$ cat src/rtl/aes_key_expander.sv
// AES-128 key schedule, one round key per clock.
// Holds all eleven round keys in a register table with a combinational read port.
// The encryptor reads this table forward and the decryptor reads it in reverse.
module aes_key_expander (
  input  logic         clk,
  input  logic         reset,
  input  logic         start,
  input  logic [127:0] key_in,
  input  logic [3:0]   rd_idx,
  output logic [127:0] rd_key,
  output logic         busy,
  output logic         keys_valid,
  output logic         done
);

  typedef enum logic [1:0] {IDLE, EXPAND, READY} state_t;

  // AES S-box, entry 0 first (packed ascending so SBOX[x] is entry x)
  localparam logic [0:255][7:0] SBOX = {
    128'h637c777bf26b6fc53001672bfed7ab76,
    128'hca82c97dfa5947f0add4a2af9ca472c0,
    128'hb7fd9326363ff7cc34a5e5f171d83115,
    128'h04c723c31896059a071280e2eb27b275,
    128'h09832c1a1b6e5aa0523bd6b329e32f84,
    128'h53d100ed20fcb15b6acbbe394a4c58cf,
    128'hd0efaafb434d338545f9027f503c9fa8,
    128'h51a3408f929d38f5bcb6da2110fff3d2,
    128'hcd0c13ec5f974417c4a77e3d645d1973,
    128'h60814fdc222a908846eeb814de5e0bdb,
    128'he0323a0a4906245cc2d3ac629195e479,
    128'he7c8376d8dd54ea96c56f4ea657aae08,
    128'hba78252e1ca6b4c6e8dd741f4bbd8b8a,
    128'h703eb5664803f60e613557b986c11d9e,
    128'he1f8981169d98e949b1e87e9ce5528df,
    128'h8ca1890dbfe6426841992d0fb054bb16
  };

  function automatic logic [7:0] sbox(input logic [7:0] x);
    return SBOX[x];
  endfunction

  state_t       state_reg, state_next;
  logic [3:0]   cnt_reg, cnt_next;
  logic [7:0]   rcon_reg, rcon_next;
  logic         keys_valid_reg, keys_valid_next;
  logic         done_reg, done_next;
  logic         accept;
  logic         gen_en;
  logic [127:0] rk_q [0:10];
  logic [127:0] prev_key;
  logic [127:0] new_key;
  logic [31:0]  p0, p1, p2, p3, rot_w, t_w, n0, n1, n2, n3;

  // Control registers: state, round counter, rcon and status flags
  always_ff @(posedge clk or posedge reset) begin
    if (reset) begin
      state_reg      <= IDLE;
      cnt_reg        <= 4'd0;
      rcon_reg       <= 8'h00;
      keys_valid_reg <= 1'b0;
      done_reg       <= 1'b0;
    end else begin
      state_reg      <= state_next;
      cnt_reg        <= cnt_next;
      rcon_reg       <= rcon_next;
      keys_valid_reg <= keys_valid_next;
      done_reg       <= done_next;
    end
  end

  // Next-state logic; start is only honoured outside EXPAND
  always_comb begin
    state_next      = state_reg;
    cnt_next        = cnt_reg;
    rcon_next       = rcon_reg;
    keys_valid_next = keys_valid_reg;
    done_next       = 1'b0;
    accept          = 1'b0;
    gen_en          = 1'b0;
    case (state_reg)
      IDLE, READY: begin
        if (start) begin
          accept          = 1'b1;
          state_next      = EXPAND;
          cnt_next        = 4'd1;
          rcon_next       = 8'h01;
          keys_valid_next = 1'b0;
        end
      end
      EXPAND: begin
        gen_en    = 1'b1;
        rcon_next = {rcon_reg[6:0], 1'b0} ^ (rcon_reg[7] ? 8'h1b : 8'h00);
        if (cnt_reg == 4'd10) begin
          // Last round key written this edge; counter parks at 10
          state_next      = READY;
          keys_valid_next = 1'b1;
          done_next       = 1'b1;
        end else begin
          cnt_next = cnt_reg + 4'd1;
        end
      end
      default: state_next = IDLE;
    endcase
  end

  // Select the previous round key rk[cnt-1] as the generation source
  always_comb begin
    prev_key = '0;
    for (int i = 0; i < 10; i++) begin
      if (cnt_reg == 4'(i + 1)) prev_key = rk_q[i];
    end
  end

  // One round of the key schedule from the previous key and current rcon
  always_comb begin
    p0    = prev_key[127:96];
    p1    = prev_key[95:64];
    p2    = prev_key[63:32];
    p3    = prev_key[31:0];
    rot_w = {p3[23:0], p3[31:24]};
    t_w   = {sbox(rot_w[31:24]), sbox(rot_w[23:16]), sbox(rot_w[15:8]), sbox(rot_w[7:0])}
            ^ {rcon_reg, 24'h0};
    n0    = p0 ^ t_w;
    n1    = p1 ^ n0;
    n2    = p2 ^ n1;
    n3    = p3 ^ n2;
    new_key = {n0, n1, n2, n3};
  end

  // Round-key table: entry 0 loads the cipher key, entry i loads round i
  generate
    for (genvar gi = 0; gi < 11; gi++) begin : g_rk
      logic [127:0] key_reg;
      always_ff @(posedge clk or posedge reset) begin
        if (reset) begin
          key_reg <= '0;
        end else if (accept && (gi == 0)) begin
          key_reg <= key_in;
        end else if (gen_en && (cnt_reg == 4'(gi))) begin
          key_reg <= new_key;
        end
      end
      assign rk_q[gi] = key_reg;
    end
  endgenerate

  // Combinational read port; indices above 10 read as zero
  always_comb begin
    rd_key = '0;
    for (int i = 0; i < 11; i++) begin
      if (rd_idx == 4'(i)) rd_key = rk_q[i];
    end
  end

  assign busy       = (state_reg == EXPAND);
  assign keys_valid = keys_valid_reg;
  assign done       = done_reg;

endmodule

$ cat config.mk
export PLATFORM = ihp-sg13g2
export DESIGN_NAME = aes_key_expander
export DESIGN_NICKNAME = d
export VERILOG_FILES = /design/src/rtl/aes_key_expander.sv
export SDC_FILE = /design/constraint.sdc
export NUM_CORES = 2
export LEC_CHECK = 0
export ABC_AREA = 1
export BUFFER_PORTS_ARGS = -buffer_cell sg13g2_buf_4
export CELL_PAD_IN_SITES_DETAIL_PLACEMENT = 1
export CELL_PAD_IN_SITES_GLOBAL_PLACEMENT = 1
export CORE_UTILIZATION = 50
export DETAILED_ROUTE_END_ITERATION = 10
export HOLD_SLACK_MARGIN = 0.02
export PLACE_DENSITY = 0.89
export SYNTH_ARGS = -nofsm -noshare
export SYNTH_HDL_FRONTEND = slang
export SYNTH_SLANG_ARGS = --single-unit
$ cat constraint.sdc
create_clock -name clk -period 31.9 [get_ports clk]
set_input_delay 1.595 -clock clk [delete_from_list [all_inputs] [get_ports clk]]
set_output_delay 1.595 -clock clk [all_outputs]
set_load 0.02 [all_outputs]
* After elaboration in Yosys (flattened, before gate mapping) *
Memory sizes are Yosys's and may differ from the RTL's.
Cells that the tools add are included.

operators by class
  add/sub/neg operators = 1
  $lt $le $gt $ge = 4
  eq/ne operators = 25
  multiplexer cells = 48
  bitwise logic cells = 10
  reduce and logical (&&, ||, !) cells = 21

operator list
  cell                 count
  $mux 128             23
  $xor 32x32->32       5
  $mux 8               9
  $ge 9x9->1 const B   4
  $not 8->9            4
  $eq 4x3->1 const B   8
  $eq 4x4->1 const B   6
  $eq 4x2->1 const B   4
  $pmux 8 s2           1
  $logic_and 1x1->1    11
  $eq 4x1->1 const B   2
  $logic_not 4->1      2
  $mux 4               2
  $pmux 4 s2           1
  $xor 8x5->8          1
  $mux 1               7
  $reduce_and 3->1     2
  $mux 5               1
  $add 4x1->4 const B  1
  $mux 2               2
  $ne 2x2->1 const B   2
  $pmux 2 s2           1
  $reduce_and 2->1     2
  $reduce_bool 2->1    2
  other kinds (6)      6

word-level totals
  register bits = 1424
  ROM bits = 8192
  input port bits = 135
  word-level logic and storage cells = 129
  memories = 4

memory list
  name             depth  width  read ports  clocked after Yosys merged registers in  write ports  RTL line  source
  (no name shown)  256    8      1           0                                        0            39        return SBOX[x];
  (no name shown)  256    8      1           0                                        0            39
  (no name shown)  256    8      1           0                                        0            39
  (no name shown)  256    8      1           0                                        0            39

* Logic depth before layout (Yosys ltp) *
  depth in word-level cells = 22
  depth in mapped cells = 37
  mapped depth without buffers = 30

* Least setup slack after synthesis *
Ideal clock, no wire load.

  path kind = input -> output
  start = input rd_idx[0]
  end = output rd_key[63]
  arrival = 2.728 ns
  setup slack = 27.577 ns
  stages on the path = 10
  path buffers = 5
  path through = buf_1 > nor2b_1 > nand2_1 > buf_1 > inv_1 > buf_1 > buf_1 > buf_1 > a221oi_1 > nand4_1

on the way
  longest elaborated chain between the ends = 12
  elaborated cells between the ends (all ways) = 22

ends and longest elaborated chain
  element                  RTL line  source
  start, declared          9         input logic [3:0] rd_idx,
  $logic_not 4->1          151       if (rd_idx == 4'(i)) rd_key = rk_q[i];
  $mux 128 (10 in series)  151
  $mux 128 *               151
  end, declared            10        output logic [127:0] rd_key,

Mark *: on every way between the ends. The rest lies on a longest branch, timed or not.

* Final worst setup path *
  start = input rd_idx[1]
  end = output rd_key[106]

The elaborated chain is that of the path after synthesis.

==> results.yml <==
status:
  status: "finished, violations left"
  failed_checks: "fanout limit"
sta:
  drv_fanout: 3
  timing.final.crit_period_ns: 6.34
  worst_pin_slew_ns: 1.43
  setup_viol: 0
  rsz0062_at_grt: "no"
  finalCritPeriodShare_pct: 19.9
  relSlewSlack_pct: 43.0
  hold_viol: 0
  clock_skew_ns: 0.0594
  finalSetupTns_ns: 0
  whs_ns: 0.296
  maxSlewViolCount: 0
  timing.fmax_mhz: 158
hold_path:
  hold_path.class: "register to register"
synthesis:
  synth.top_cell.area_share_pct: 44.5
  syn_area_um2: 157000
  syn_inst: 11100
  synth_seq_cells: 1424
  synth_area_leaders: "dfrbpq_1 45%, nand2_1 9.5%, a21oi_1 7.4%"
  synth_cell_types: 36
  post_synth.cell_area_avg_um2: 14.1
  synthFlopType: "dfrbpq_1"
  yosys_warnings: 1
  ys_seq_area_share_pct: 44.5
  syn_nets: 11300
  yosysMostFrequentCell: "nand2_1"
  synthTopCellsByCount: "2044 x nand2_1, 1431 x nor2_1, 1424 x dfrbpq_1"
  synth_top_area_cell: "dfrbpq_1"
setup_path:
  crit_path_end_kind: "output port"
  critical_path_arrival_ns: 4.74
  required_ns: 30.31
  path_cells: "buf_4, nor2b_1, nand2_1, inv_1, buf_1, buf_1, buf_1, buf_1, buf_1, a22oi_1, and2_1, nand4_1, buf_4"
  startpoint_type: "input pin"
  crit_top_cell: "buf_1"
  path_class: "input pin to output port"
  max_stage_delay_ns: 0.48
  critPathMaxFanout: 8
  cpMaxStageDelayCell: "nand2_1"
clock_tree:
  cts_tree: "built"
  path_clk_slew_ns: 0.03
  clock_path_buffers: 4
  cts_resized: 0
  cts_setup_buffers: 0
  h-tree-depth: 5
  cts_hold_buffers: 0
  root_buffer: "buf_16"
  cts_num_sinks: 1424
  cts_buffers: 227
  clkLatencyLatePin_ns: 0.49
route:
  viasPerCell: 8.12
  vias: 97300
  drtIter0Drc: 11500
  ant_nets: 0
  first_pass_iters: 5
  drc: 0
  drt_wl_total_um: 603000
  wl_per_cell_um: 50.3
global_route:
  grt_start_max_net_pins: 17
  grt_pass1_wl_um: 841000
  grt_use_total_pct: 21.1
  antenna_found_initial: 3
  globalRouteOverflowTotal: 0
  first_global_vias: 92600
floorplan:
  start_util_pct: 50.4
  tapCellCount: 0
  dieWidth_um: 595
  die_h_um: 595
  dieArea_um2: 354000
  placementRows: 147
  ios: 266
  core-area_um2: 311000
place:
  io_buffers: 265
  dpl.hpwl_um: 453000
  post_dp_cell_area_um2: 158000
  gp_congestion: 0.712
run:
  maxCapViolCount: 0
cells_and_area:
  num-fill-cells: 21700
  post-route-cell-area_um2: 169000
  largest_reg_flops: 1408
  final_nets: 12100
  area_delta_synth_final_pct: 8.03
  drive_above_1_share_pct: 7.77
-- path summary, 6_finish.rpt --
check	start	endpoint	slack (ns)	depth (start not counted)
min in group asynchronous	reset	g_rk[0].key_reg[55]	1.54	2
max reg2reg	cnt_reg[2]	g_rk[7].key_reg[14]	26.27	21
max	rd_idx[1]	rd_key[106]	25.56	13
min	g_rk[3].key_reg[28]	g_rk[3].key_reg[28]	0.30	2
min reg2reg	g_rk[3].key_reg[28]	g_rk[3].key_reg[28]	0.30	2
max in group asynchronous	reset	g_rk[9].key_reg[119]	27.57	12
-- layout make-up --
type	count	area, um2	area share (%)
repair buffers	1686	14200	8.36
diodes	8	43.5	0.0257
multi-input cells	8093	71200	42.1
inverters	525	3170	1.87
clock buffers	241	10900	6.46
flip-flops and latches	1424	69800	41.2
-- placed cells by master (no fill, tap or decap) --
cell,count
buf_16,241
and3_1,3
a22oi_1,654
xnor2_1,11
inv_1,462
inv_16,1
nor2b_1,247
nand3b_1,33
nand2b_1,68
and4_1,4
nor3_1,66
antennanp,8
nor2_2,87
o21ai_1,313
buf_2,1
a21oi_2,8
nand2_1,2044
nand2_2,250
a21oi_1,1280
nand4_1,191
a221oi_1,265
inv_8,9
nand2b_2,8
nor2b_2,6
or2_1,7
buf_1,1420
inv_4,21
dfrbpq_1,1424
nand3_1,908
nor3_2,1
nor4_1,44
nor2_1,1431
inv_2,32
a21o_1,38
buf_4,265
and2_1,126
-- metal layers --
| layer | wire length (um) | up-vias | global-route usage (%) | share of wire, % |
|---|---|---|---|---|
| Metal3 | 260000 | 9180 | 33.5 | 43 |
| Metal4 | 91100 | 1085 | 6.13 | 15 |
| Metal2 | 233000 | 46500 | 44.8 | 39 |
| Metal1 | - | 40500 | - | - |
| Metal5 | 18300 | - | 1.52 | 3.0 |
-- critical path: cells and delay by family --
family	cells	cell delay, ns
AO/OA/AOI/OAI	1	0.10
AND/OR/NAND/NOR	4	0.81
buffers and inverters	8	2.21
-- logic make-up (layout without fill, tap and decap cells) --
group	Yosys count	count (layout)	share of synthesized area, %
simple gates	5524	5524	28.8
compound gates	2558	2558	16.6
buf+inv	1618	2452	10.0
flops	1424	1424	44.5
xor+xnor	11	11	0.102
other cells	0	8	0
-- metrics by stage --
stage               instances  utilization, %  worst slack [ns]
detailed placement      11700            51.0             25.80
CTS                     12000            54.5             25.72
global route            12000            54.5             25.52
global placement        11700            51.0             25.81
finish                  12000            54.5             25.56
floorplan               11100               -              6.28
Power is left out: the tool's default activity adds up to more than one toggle a clock period on the data nets, which glitch-free logic cannot reach.
